===== config.mk =====
export PLATFORM = ihp-sg13g2
export DESIGN_NAME = uart_rx_byte_flat
export DESIGN_NICKNAME = d
export VERILOG_FILES = /design/src/rtl/uart_rx_byte_if.sv /design/src/rtl/uart_rx_byte.sv /design/src/flat_wrapper.sv
export SDC_FILE = /design/constraint.sdc
export NUM_CORES = 1
export LEC_CHECK = 0
export BUFFER_PORTS_ARGS = -buffer_cell sg13g2_buf_2
export CORE_MARGIN = 35
export CORE_UTILIZATION = 50
export DETAILED_ROUTE_END_ITERATION = 10
export PLACE_DENSITY = 0.71
export SLEW_MARGIN = 15
export SYNTH_ARGS = -nofsm -noshare
export SYNTH_HDL_FRONTEND = slang
export SYNTH_SLANG_ARGS = --single-unit

===== constraint.sdc =====
create_clock -name clk_50mhz -period 1.6 [get_ports clk_50mhz]
set_input_delay 0.08 -clock clk_50mhz [delete_from_list [all_inputs] [get_ports clk_50mhz]]
set_output_delay 0.08 -clock clk_50mhz [all_outputs]
set_load 0.03 [all_outputs]

===== src/rtl/uart_rx_byte_if.sv =====
// Byte-level handshake between the UART receiver and the fabric logic
// that consumes host traffic (command decoder, LED control, ...).
// The receiver side is the master: it presents bytes and status pulses,
// the consumer answers with rx_ready.
interface uart_rx_byte_if;
  logic [7:0] rx_data;
  logic       rx_valid;
  logic       rx_ready;
  logic       rx_frame_err;
  logic       rx_overrun;

  modport master (
    output rx_data,
    output rx_valid,
    output rx_frame_err,
    output rx_overrun,
    input  rx_ready
  );

  modport slave (
    input  rx_data,
    input  rx_valid,
    input  rx_frame_err,
    input  rx_overrun,
    output rx_ready
  );
endinterface


===== src/rtl/uart_rx_byte.sv =====
// 8N1 UART receiver: turns the asynchronous uart_rxd pin into parallel
// bytes with a valid/ready handshake. The bit timer is re-aligned on every
// start edge and samples at the middle of each bit. A stop bit sampled low
// raises one frame-error pulse and the receiver then waits for the line to
// return high, so a held-low break produces exactly one error.
module uart_rx_byte #(
  parameter real CLK_FREQUENCY = 50.0e6,
  parameter real BAUD_RATE     = 115200.0
) (
  input  logic          clk_50mhz,
  input  logic          rst_n,
  input  logic          uart_rxd,
  uart_rx_byte_if.master rx
);

  localparam int CLKS_PER_BIT = int'(CLK_FREQUENCY / BAUD_RATE);
  localparam int HALF_BIT     = CLKS_PER_BIT / 2;
  localparam int CNT_W        = (CLKS_PER_BIT > 1) ? $clog2(CLKS_PER_BIT) : 1;

  // Terminal counts of the bit timer: mid start bit, then one full bit.
  localparam logic [CNT_W-1:0] HALF_LAST = CNT_W'(HALF_BIT - 1);
  localparam logic [CNT_W-1:0] BIT_LAST  = CNT_W'(CLKS_PER_BIT - 1);

  // Too few clocks per bit leaves no room to find the bit centre.
  generate
    if (CLKS_PER_BIT < 4) begin : g_rate_check
      $error("uart_rx_byte: CLKS_PER_BIT must be at least 4");
    end
  endgenerate

  typedef enum logic [2:0] {
    S_IDLE,
    S_START,
    S_DATA,
    S_STOP,
    S_BREAK
  } state_t;

  // Synchroniser on the raw pin (both stages reset to line-idle high).
  logic rxd_meta_q;
  logic rxd_s_q;

  // Frame-timing state.
  state_t           state_q,   state_d;
  logic [CNT_W-1:0] clk_cnt_q, clk_cnt_d;
  logic [2:0]       bit_idx_q, bit_idx_d;
  logic [7:0]       shift_q,   shift_d;

  // Output registers.
  logic [7:0] rx_data_q,      rx_data_d;
  logic       rx_valid_q,     rx_valid_d;
  logic       frame_err_q,    frame_err_d;
  logic       overrun_q,      overrun_d;

  logic accept;
  assign accept = rx_valid_q & rx.rx_ready;

  // Two-flop synchroniser bringing uart_rxd into the clk_50mhz domain.
  always_ff @(posedge clk_50mhz or negedge rst_n) begin
    if (!rst_n) begin
      rxd_meta_q <= 1'b1;
      rxd_s_q    <= 1'b1;
    end else begin
      rxd_meta_q <= uart_rxd;
      rxd_s_q    <= rxd_meta_q;
    end
  end

  // Next-state logic: frame sequencing, bit sampling and output handshake.
  always_comb begin
    state_d     = state_q;
    clk_cnt_d   = clk_cnt_q;
    bit_idx_d   = bit_idx_q;
    shift_d     = shift_q;
    rx_data_d   = rx_data_q;
    rx_valid_d  = rx_valid_q;
    frame_err_d = 1'b0;
    overrun_d   = 1'b0;

    // A consumed byte drops valid; a load later in this block wins.
    if (accept) begin
      rx_valid_d = 1'b0;
    end

    case (state_q)
      S_IDLE: begin
        clk_cnt_d = '0;
        if (!rxd_s_q) begin
          state_d = S_START;
        end
      end

      S_START: begin
        if (clk_cnt_q == HALF_LAST) begin
          clk_cnt_d = '0;
          bit_idx_d = 3'd0;
          // Still low at mid start bit: a genuine start, otherwise a glitch.
          state_d   = rxd_s_q ? S_IDLE : S_DATA;
        end else begin
          clk_cnt_d = clk_cnt_q + 1'b1;
        end
      end

      S_DATA: begin
        if (clk_cnt_q == BIT_LAST) begin
          clk_cnt_d = '0;
          shift_d   = {rxd_s_q, shift_q[7:1]};
          if (bit_idx_q == 3'd7) begin
            state_d = S_STOP;
          end else begin
            bit_idx_d = bit_idx_q + 3'd1;
          end
        end else begin
          clk_cnt_d = clk_cnt_q + 1'b1;
        end
      end

      S_STOP: begin
        if (clk_cnt_q == BIT_LAST) begin
          clk_cnt_d = '0;
          if (rxd_s_q) begin
            // Good stop bit: present the byte and go back to hunting for
            // the next start edge without waiting for the stop bit to end.
            rx_data_d  = shift_q;
            rx_valid_d = 1'b1;
            overrun_d  = rx_valid_q & ~rx.rx_ready;
            state_d    = S_IDLE;
          end else begin
            frame_err_d = 1'b1;
            state_d     = S_BREAK;
          end
        end else begin
          clk_cnt_d = clk_cnt_q + 1'b1;
        end
      end

      S_BREAK: begin
        clk_cnt_d = '0;
        if (rxd_s_q) begin
          state_d = S_IDLE;
        end
      end

      default: begin
        state_d   = S_IDLE;
        clk_cnt_d = '0;
      end
    endcase
  end

  // State and output registers; reset abandons any frame in flight.
  always_ff @(posedge clk_50mhz or negedge rst_n) begin
    if (!rst_n) begin
      state_q     <= S_IDLE;
      clk_cnt_q   <= '0;
      bit_idx_q   <= 3'd0;
      shift_q     <= 8'h00;
      rx_data_q   <= 8'h00;
      rx_valid_q  <= 1'b0;
      frame_err_q <= 1'b0;
      overrun_q   <= 1'b0;
    end else begin
      state_q     <= state_d;
      clk_cnt_q   <= clk_cnt_d;
      bit_idx_q   <= bit_idx_d;
      shift_q     <= shift_d;
      rx_data_q   <= rx_data_d;
      rx_valid_q  <= rx_valid_d;
      frame_err_q <= frame_err_d;
      overrun_q   <= overrun_d;
    end
  end

  assign rx.rx_data      = rx_data_q;
  assign rx.rx_valid     = rx_valid_q;
  assign rx.rx_frame_err = frame_err_q;
  assign rx.rx_overrun   = overrun_q;

endmodule


===== src/flat_wrapper.sv =====
// flat-port wrapper written by rule: the top's interface ports become plain ports
module uart_rx_byte_flat 
#(
  parameter real CLK_FREQUENCY = 50.0e6,
  parameter real BAUD_RATE     = 115200.0
)
  (clk_50mhz, rst_n, uart_rxd, rx_rx_data, rx_rx_valid, rx_rx_frame_err, rx_rx_overrun, rx_rx_ready);
  uart_rx_byte_if rx_i ();
  input  logic clk_50mhz;
  input  logic rst_n;
  input  logic uart_rxd;
  output wire logic [$bits(rx_i.rx_data)-1:0] rx_rx_data;
  output wire logic [$bits(rx_i.rx_valid)-1:0] rx_rx_valid;
  output wire logic [$bits(rx_i.rx_frame_err)-1:0] rx_rx_frame_err;
  output wire logic [$bits(rx_i.rx_overrun)-1:0] rx_rx_overrun;
  input wire logic [$bits(rx_i.rx_ready)-1:0] rx_rx_ready;
  assign rx_rx_data = rx_i.rx_data;
  assign rx_rx_valid = rx_i.rx_valid;
  assign rx_rx_frame_err = rx_i.rx_frame_err;
  assign rx_rx_overrun = rx_i.rx_overrun;
  assign rx_i.rx_ready = rx_rx_ready;
  uart_rx_byte #(.CLK_FREQUENCY(CLK_FREQUENCY), .BAUD_RATE(BAUD_RATE)) u_core (.clk_50mhz(clk_50mhz), .rst_n(rst_n), .uart_rxd(uart_rxd), .rx(rx_i));
endmodule

==> results of run 1 <==
-- through the flow --
step	hold WS [ps]	std cells	util	worst slack, ps	total power, mW
6_report	52.3	168	0.591	169	2.15
5_1_grt	57.9	168	0.591	58.4	2.24
4_1_cts	46.7	168	0.591	186	2.16
3_5_place_dp	189	154	0.560	207	1.74
3_3_place_gp	185	154	0.560	271	1.72
2_1_floorplan	131	135	-	378	1.64
-- worst paths after layout --
| path | to | startpoint | slack (ps) |
|---|---|---|---|
| worst max-delay path | u_core.state_q[0] | u_core.clk_cnt_q[1] | 170 |
| worst min-delay path | u_core.rx.rx_overrun | rx_rx_ready | 50 |
| worst max register to register | u_core.state_q[0] | u_core.clk_cnt_q[1] | 170 |
| worst min register to register | u_core.rxd_s_q | u_core.rxd_meta_q | 200 |
| max in group asynchronous | u_core.bit_idx_q[1] | rst_n | 1060 |
| min in group asynchronous | u_core.rx.rx_data[7] | rst_n | 100 |
-- per-layer routing --
| layer | track usage | vias to the layer above | wire length (µm) |
|---|---|---|---|
| Metal3 | 0.0487 | 17 | 1950 |
| Metal5 | 0 | - | 0 |
| Metal2 | 0.0706 | 481 | 2380 |
| Metal4 | 0 | 0 | 46 |
| Metal1 | - | 554 | - |
-- critical path, cell delays in order (launching register included) --
cell and delay [ps]:
dfrbpq_1 210, or2_1 120, or4_1 290, a22oi_1 250
nand3_1 250, mux2_1 180
-- layout by cell type, fill, tap and decap left out, drive strengths merged, types with 3 or more instances in the layout --
cell	count
dfrbpq	36
buf	32
mux2	20
nor2	12
inv	9
nand2	9
nand3	8
a21oi	5
and2	4
xor2	4
xnor2	4
a21o	4
nor3	3
nand2b	3
-- cells by family after synthesis --
kind of cell	count (synthesis)	share of synthesized area
simple gates	50	0.154
compound gates	12	0.0441
buf+inv	9	0.0221
xor+xnor	8	0.0404
flops	36	0.613
mux	20	0.126
-- state kept, by name (all words and copies together), names as in the netlist --
signal and cells:
u_core.clk_cnt_q 9, u_core.rx.rx_data 8, u_core.shift_q 8, u_core.bit_idx_q 3
u_core.state_q 3, u_core.rx.rx_frame_err 1, u_core.rx.rx_overrun 1, u_core.rx.rx_valid 1
u_core.rxd_meta_q 1, u_core.rxd_s_q 1
-- layout make-up --
class	count	area, µm²	share of cell area
clock buffers	9	131	0.0408
clock inverters	4	21.8	0.00680
inverters	5	27.2	0.00850
multi-input cells	90	1050	0.328
flip-flops and latches	36	1760	0.551
repair buffers	24	209	0.0652
-- where the power goes --
part / total [mW] / internal (mW) / switching, mW
Combinational: 0.350 / 0.158 / 0.193
Clock: 0.422 / 0.214 / 0.208
Sequential: 1.38 / 1.32 / 0.0605
Total: 2.15 / 1.69 / 0.461
-- synthesized netlist by cell type, types with 2 or more instances --
master	instances
dfrbpq_1	36
mux2_1	20
nor2_1	12
nand2_1	9
nand3_1	8
a21oi_1	5
inv_1	5
a21o_1	4
and2_1	4
xnor2_1	4
xor2_1	4
buf_1	3
nand2b_1	3
nor3_1	3
a22oi_1	2
nand3b_1	2
nand4_1	2
nor2b_1	2
-- repair_timing --
item                      4_1_cts  5_1_grt
hold endpoints to repair        1        0
hold buffers                    1        0
resized for setup               0        0
setup buffers                   0        0
==> flow_metrics.py, run 1 <==
metrics = {
    "synth": {
        "ys_seq_area_frac": 0.613,
        "avgSynthCellArea_um2": 21.3,
        "synth_area_um2": 2880,
        "yosysTopAreaCellShare": 0.613,
        "ys_types": 25,
        "ys_top_cells_by_area": "dfrbpq_1, mux2_1, nor2_1",
        "yosys_warnings": 1,
        "synth-seq-cells": 36,
        "syn_nets": 139,
        "synth_top_cell_by_area": "dfrbpq_1",
        "syn_inst": 135,
        "ys_dominant_reg_cell": "dfrbpq_1",
    },
    "routing": {
        "drt.antenna.violating_nets": 0,
        "vias": 1052,
        "drt_iter0_drc": 53,
        "vias_per_cell": 6.26,
        "first_pass_iters": 4,
        "detail_route.wl_per_cell_um": 26.1,
        "drc_errors": 0,
        "routed_wl_mm": 4.38,
    },
    "floorplan": {
        "core_um2": 5410,
        "taps": 0,
        "fp.dieW_um": 146,
        "die-height_um": 146,
        "die_area_um2": 21300,
        "num_io_pins": 15,
        "start_util": 0.531,
        "rows": 19,
    },
    "flow_run": {
        "drv_cap": 0,
    },
    "sta": {
        "period_needed_ps": 1430,
        "finalSetupTns_ps": 0,
        "finalMaxSlewViolations": 0,
        "drv_fanout": 0,
        "skew_ps": 7.28,
        "fin_crit_sh": 0.894,
        "slew_headroom": 0.903,
        "setup_viol": 0,
        "max_freq_mhz": 699,
        "hold_violations": 0,
        "tightest_slew_ps": 244,
        "rsz0062_at_grt": "false",
    },
    "cells_and_area": {
        "fillCellCount": 286,
        "n_antenna_cell": 0,
        "final_net_count": 170,
        "final_area_um2": 3200,
        "area.growth.synth_to_final_pct": 11.3,
        "layout-drive-gt1-share": 0.143,
    },
    "critical_path": {
        "crit_arrival_ps": 1530,
        "critPathLaunchType": "flop",
        "path_max_fanout": 7,
        "end_kind": "flop",
        "reg2regPathDepth": 5,
        "crit_type": "reg -> reg",
        "required_ps": 1690,
    },
    "global_routing": {
        "overflow": 0,
        "antenna_found_initial": 0,
        "grt_pass1_wl_mm": 7.12,
        "grt_pass1_vias": 1141,
        "track_usage": 0.0293,
        "grt_max_degree": 9,
    },
    "clock_network": {
        "cts_tree": "built",
        "cts_buffers": 9,
        "clockBufferDepth": 2,
        "clkSlewWorstSetupHoldPaths_ps": 40,
        "ctsRootBufferMaster": "buf_4",
        "h-tree-depth": 3,
        "clock_latency_ps": 220,
        "clkSinkCount": 36,
    },
    "power_and_ir_drop": {
        "leakage_nw": 152,
        "ir_drop_uv": 4500,
        "p_per_area_nw_per_um2": 673,
    },
    "place": {
        "hpwl_mm": 3.32,
        "dpl-instance-area_um2": 3030,
        "place_congestion": 0.513,
        "io_buffers": 14,
    },
    "hold_path": {
        "holdPathStages": 3,
        "hold_class": "in -> reg",
    },
    "status": {
        "status": "finished, final reports clean",
    },
}
(Power assumes the default switching activity.)
==> run 2: changes to the inputs <==
CORE_ASPECT_RATIO = 0.75   (was default)
SKIP_CTS_REPAIR_TIMING = 1   (was default)
==> run 2 against run 1 <==
  * Core utilization is 1.6 points higher
  * Via count is 0.38% higher
  * Critical path depth stayed put
  * First-iteration DRC count is 25% lower
  * Global-route usage hardly changed
  * Cell area is 0.23% higher
  * Die area is 0.52% higher
  * Count of clock-buffer cells in the layout stayed put
  * Register-to-register slack hardly changed
  * Critical endpoint is now u_core.state_q[2]
==> flow_metrics.py, run 2 (synthesis gave the netlist of run 1 again) <==
metrics = {
    "sta": {
        "skew_ps": 3.81,
        "fin_crit_sh": 0.886,
        "setup_viol": 0,
        "max_freq_mhz": 706,
        "rsz0062_at_grt": "false",
        "fin_ws_ps": 183,
        "finalMaxSlewViolations": 0,
        "tightest_slew_ps": 247,
        "slew_headroom": 0.902,
        "hold-worst-slack_ps": 59.0,
        "drv_fanout": 0,
        "finalSetupTns_ps": 0,
        "period_needed_ps": 1420,
        "hold_violations": 0,
    },
    "clock_network": {
        "clockBufferDepth": 2,
        "cts_tree": "built",
        "cts_buffers": 9,
        "clkSlewWorstSetupHoldPaths_ps": 40,
        "clkSinkCount": 36,
        "ctsRootBufferMaster": "buf_4",
        "clock_latency_ps": 220,
        "h-tree-depth": 3,
    },
    "routing": {
        "vias_per_cell": 6.25,
        "dr_wl_metal4_um": 37,
        "wl_metal2_mm": 2.30,
        "routed_wl_mm": 4.43,
        "vias": 1056,
        "first_pass_iters": 4,
        "drt_iter0_drc": 40,
        "detail_route.wl_per_cell_um": 26.2,
        "drt.antenna.violating_nets": 0,
        "drc_errors": 0,
        "metal3_length_mm": 2.09,
    },
    "power_and_ir_drop": {
        "ir_drop_uv": 5100,
        "intPower_mw": 1.69,
        "switching_power_mw": 0.459,
        "power.share.clock": 0.193,
        "power.share.switching": 0.213,
        "p_per_area_nw_per_um2": 671,
        "leakage_nw": 148,
        "p_comb_frac": 0.163,
        "pwr-share-seq": 0.644,
    },
    "global_routing": {
        "antenna_found_initial": 0,
        "overflow": 0,
        "grt_pass1_vias": 1130,
        "track_usage": 0.0295,
        "grt_max_degree": 9,
        "grt_pass1_wl_mm": 6.95,
    },
    "critical_path": {
        "crit_type": "reg -> reg",
        "cp_slowest_cell": "or4_1",
        "critical_path_depth": 5,
        "cp_top_family": "simple AND/OR/NAND/NOR gates",
        "reg2regPathDepth": 5,
        "rr_endpoint": "u_core.state_q[2]",
        "required_ps": 1700,
        "reg2reg_from": "u_core.clk_cnt_q[1]",
        "rrSetupSlack_ps": 180,
        "max_stage_delay_ps": 300,
        "path_cells": "or2_1 > or4_1 > a22oi_1 > nand3_1 > mux2_1",
        "crit_buf_inv": 0,
        "crit_arrival_ps": 1520,
        "path_max_fanout": 7,
        "end_kind": "flop",
        "critPathLaunchType": "flop",
    },
    "cells_and_area": {
        "n_antenna_cell": 0,
        "most-common-layout-cells": "dfrbpq_1, mux2_1, buf_2, nor2_1, buf_1",
        "final_net_count": 171,
        "multi_input_area_um2": 1050,
        "layout_commonest_cell": "dfrbpq_1",
        "fillCellCount": 261,
        "fin_cells": 169,
        "regMostFlops": "u_core.clk_cnt_q",
        "register_area_um2": 1760,
        "final_area_um2": 3210,
        "area.growth.synth_to_final_pct": 11.5,
        "layout-drive-gt1-share": 0.142,
        "largest_reg_flops": 9,
    },
    "place": {
        "place_congestion": 0.492,
        "hpwl_mm": 3.39,
        "post-place-ws_ps": 199,
        "place_inst": 155,
        "dpl-instance-area_um2": 3040,
        "io_buffers": 14,
    },
    "hold_path": {
        "min_to": "u_core.rx.rx_overrun",
        "hp-start": "rx_rx_ready",
        "hold_class": "in -> reg",
        "holdPathStages": 3,
    },
    "floorplan": {
        "core_um2": 5280,
        "fp.dieW_um": 158,
        "start_util": 0.544,
        "taps": 0,
        "rows": 16,
        "die_area_um2": 21400,
        "die-height_um": 136,
        "num_io_pins": 15,
    },
    "status": {
        "status": "finished, final reports clean",
    },
    "flow_run": {
        "drv_cap": 0,
    },
}
-- run 2: worst register-to-register path: cells and delay by family (launching register included) --
family | cells | stage delay, ps
compound gates | 1 | 250
simple gates | 3 | 670
mux | 1 | 180
flops | 1 | 210
-- run 2: final cells by class --
class                           count  share of cell area
Multi-Input combinational cell     90               0.327
Timing Repair Buffer               25              0.0673
Sequential cell                    36               0.550
Inverter                            5             0.00848
Clock inverter                      4             0.00679
Clock buffer                        9              0.0407
-- run 2: per-layer routing --
layer,part of all wire,up-vias,global-route usage
Metal5,0,-,0
Metal4,0.0084,0,0
Metal3,0.47,10,0.0553
Metal2,0.52,484,0.0634
Metal1,-,562,-
-- run 2: how the worst max path moves through the flow --
stage,startpoint,end,slack [ps]
finish,u_core.clk_cnt_q[1],u_core.state_q[2],180
CTS,u_core.clk_cnt_q[1],u_core.state_q[2],190
detailed placement,u_core.clk_cnt_q[1],u_core.state_q[0],200
global route,u_core.clk_cnt_q[1],u_core.state_q[1],80
global placement,u_core.clk_cnt_q[1],u_core.state_q[2],280
floorplan,u_core.clk_cnt_q[1],u_core.state_q[2],380
-- run 2: stage by stage --
stage / util / power, mW
finish: 0.607 / 2.15
global route: 0.607 / 2.24
CTS: 0.604 / 2.15
detailed placement: 0.575 / 1.74
global placement: 0.575 / 1.73
floorplan: - / 1.64
-- run 2: power groups by stage --
stage | registers [mW] | logic (mW) | clock network, mW
floorplan | 1.38 | 0.266 | 0
global placement | 1.39 | 0.334 | 0
detailed placement | 1.40 | 0.344 | 0
CTS | 1.38 | 0.345 | 0.422
global route | 1.39 | 0.387 | 0.461
finish | 1.38 | 0.351 | 0.416
==> run 3: changes to the inputs <==
PLACE_DENSITY = 0.74   (was 0.71)
clock period = 1.1 ns   (was 1.6 ns; I/O delays follow)
==> run 3 against run 2 <==
  * The run now ends with setup timing unresolved
  * Sequential share of layout area is 3.4 points lower
  * Critical path depth is 2 higher
  * Hold slack lost 26 ps
  * Sequential power up 43%
  * First-iteration DRC count grew 53%
  * Critical endpoint is now u_core.state_q[1]
  * Largest cell class unchanged
==> flow_metrics.py, run 3 (synthesis gave the netlist of run 1 again) <==
metrics = {
    "status": {
        "status": "finished, violations left",
        "violations": "setup timing",
    },
    "place": {
        "hpwl_mm": 3.50,
        "place_congestion": 0.485,
        "io_buffers": 14,
    },
    "power_and_ir_drop": {
        "p_per_area_nw_per_um2": 950,
        "switching_power_mw": 0.704,
        "p_comb_frac": 0.197,
        "leakage_nw": 137,
        "pwr-share-seq": 0.608,
        "power.share.switching": 0.216,
        "power.share.clock": 0.195,
        "finalPower_mw": 3.26,
        "ir_drop_uv": 7890,
        "intPower_mw": 2.55,
    },
    "routing": {
        "vias": 1170,
        "drt_iter0_drc": 61,
        "vias_per_cell": 6.13,
        "detail_route.wl_per_cell_um": 24.5,
        "first_pass_iters": 4,
        "drt.antenna.violating_nets": 0,
        "routed_wl_mm": 4.68,
        "drc_errors": 0,
    },
    "cells_and_area": {
        "regMostFlops": "u_core.clk_cnt_q",
        "n_antenna_cell": 0,
        "utilization": 0.649,
        "layout-drive-gt1-share": 0.183,
        "layout_commonest_cell": "dfrbpq_1",
        "final_net_count": 190,
        "area.growth.synth_to_final_pct": 19.2,
        "largest_reg_flops": 9,
        "most-common-layout-cells": "dfrbpq_1, buf_1, mux2_1, buf_2, nor2_1",
    },
    "sta": {
        "skew_ps": 3.79,
        "fin_ws_ps": -120,
        "period_needed_ps": 1220,
        "fin_crit_sh": 1.11,
        "setup_viol": 23,
        "slew_headroom": 0.911,
        "hold_violations": 0,
        "tightest_slew_ps": 223,
        "drv_fanout": 0,
        "max_freq_mhz": 820,
        "rsz0062_at_grt": "true",
        "finalMaxSlewViolations": 0,
    },
    "floorplan": {
        "taps": 0,
        "die-height_um": 136,
        "core_um2": 5280,
        "die_area_um2": 21400,
        "rows": 16,
        "num_io_pins": 15,
        "start_util": 0.544,
        "fp.dieW_um": 158,
    },
    "hold_path": {
        "hp-start": "rx_rx_ready",
        "holdPathStages": 3,
        "min_to": "u_core.rx.rx_overrun",
        "hold_class": "in -> reg",
    },
    "critical_path": {
        "crit_type": "reg -> reg",
        "reg2regPathDepth": 7,
        "path_cells": "nand3b_1 > or4_1 > buf_4 > buf_1 > nand2b_1 > nand3_1 > mux2_1",
        "crit_buf_inv": 2,
        "cp_top_family": "simple AND/OR/NAND/NOR gates",
        "end_kind": "flop",
        "required_ps": 1200,
        "rrSetupSlack_ps": -120,
        "max_stage_delay_ps": 240,
        "rr_endpoint": "u_core.state_q[1]",
        "critPathLaunchType": "flop",
        "crit_arrival_ps": 1320,
        "cp_slowest_cell": "or4_1",
        "path_max_fanout": 4,
        "reg2reg_from": "u_core.clk_cnt_q[3]",
    },
    "flow_run": {
        "drv_cap": 0,
    },
    "global_routing": {
        "antenna_found_initial": 0,
        "overflow": 0,
        "grt_pass1_wl_mm": 7.13,
        "track_usage": 0.0300,
        "grt_max_degree": 9,
        "grt_pass1_vias": 1174,
    },
    "clock_network": {
        "clkSinkCount": 36,
        "clkSlewWorstSetupHoldPaths_ps": 40,
        "h-tree-depth": 3,
        "clockBufferDepth": 2,
        "cts_buffers": 9,
        "cts_tree": "built",
        "clock_latency_ps": 220,
        "ctsRootBufferMaster": "buf_4",
    },
}
## run 3: changes by cell type in the layout (fill, tap and decap cells not counted), sizes merged
cell	delta
buf	+22
## run 3: power by group through the flow
stage	combinational (mW)	clock, mW	sequential, mW
CTS	0.593	0.657	1.98
global route	0.709	0.706	1.99
floorplan	0.388	0	2.01
finish	0.641	0.636	1.98
global placement	0.575	0	2.00
detailed placement	0.586	0	2.00
## run 3: cell type report
class	instances	area (µm²)
fill	245	1850
clock buffer	12	152
multi-input combinational	90	1060
inverter	5	27.2
clock inverter	4	21.8
timing repair buffer	44	397
sequential	36	1770
## run 3: worst max-delay path by stage
stage,to,from,depth (start not counted)
global route,u_core.state_q[0],u_core.clk_cnt_q[3],7
floorplan,u_core.state_q[2],u_core.clk_cnt_q[1],6
finish,u_core.state_q[1],u_core.clk_cnt_q[3],7
global placement,u_core.rx.rx_data[6],u_core.clk_cnt_q[1],5
CTS,u_core.state_q[0],u_core.clk_cnt_q[3],5
detailed placement,u_core.state_q[2],u_core.clk_cnt_q[3],5
## run 3: worst reg2reg max path, stage delays in order (launching register included)
cell	delay [ps]
dfrbpq_2	200
nand3b_1	110
or4_1	240
buf_4	100
buf_1	70
nand2b_1	40
nand3_1	170
mux2_1	180
## run 3: through the flow
| stage | hold slack, ps | std cells | setup TNS (ps) | setup WS, ps | cell area, µm² |
|---|---|---|---|---|---|
| after global routing | 21.1 | 191 | -2670 | -168 | 3430 |
| after floorplan | 106 | 135 | -328 | -109 | 2890 |
| final | 33.0 | 191 | -1640 | -120 | 3430 |
| after global placement | 167 | 170 | 0 | 0.0937 | 3180 |
| after detailed placement | 166 | 170 | -744 | -95.7 | 3180 |
| after CTS | -69.3 | 186 | -1160 | -115 | 3360 |
## run 3: routing by layer
| metal | part of all wire | GRT usage | wire (µm) | vias to the layer above |
|---|---|---|---|---|
| Metal1 | - | - | - | 607 |
| Metal4 | 0.029 | 0 | 136 | 0 |
| Metal2 | 0.53 | 0.0712 | 2500 | 521 |
| Metal3 | 0.44 | 0.0508 | 2050 | 42 |
| Metal5 | 0 | 0 | 0 | - |
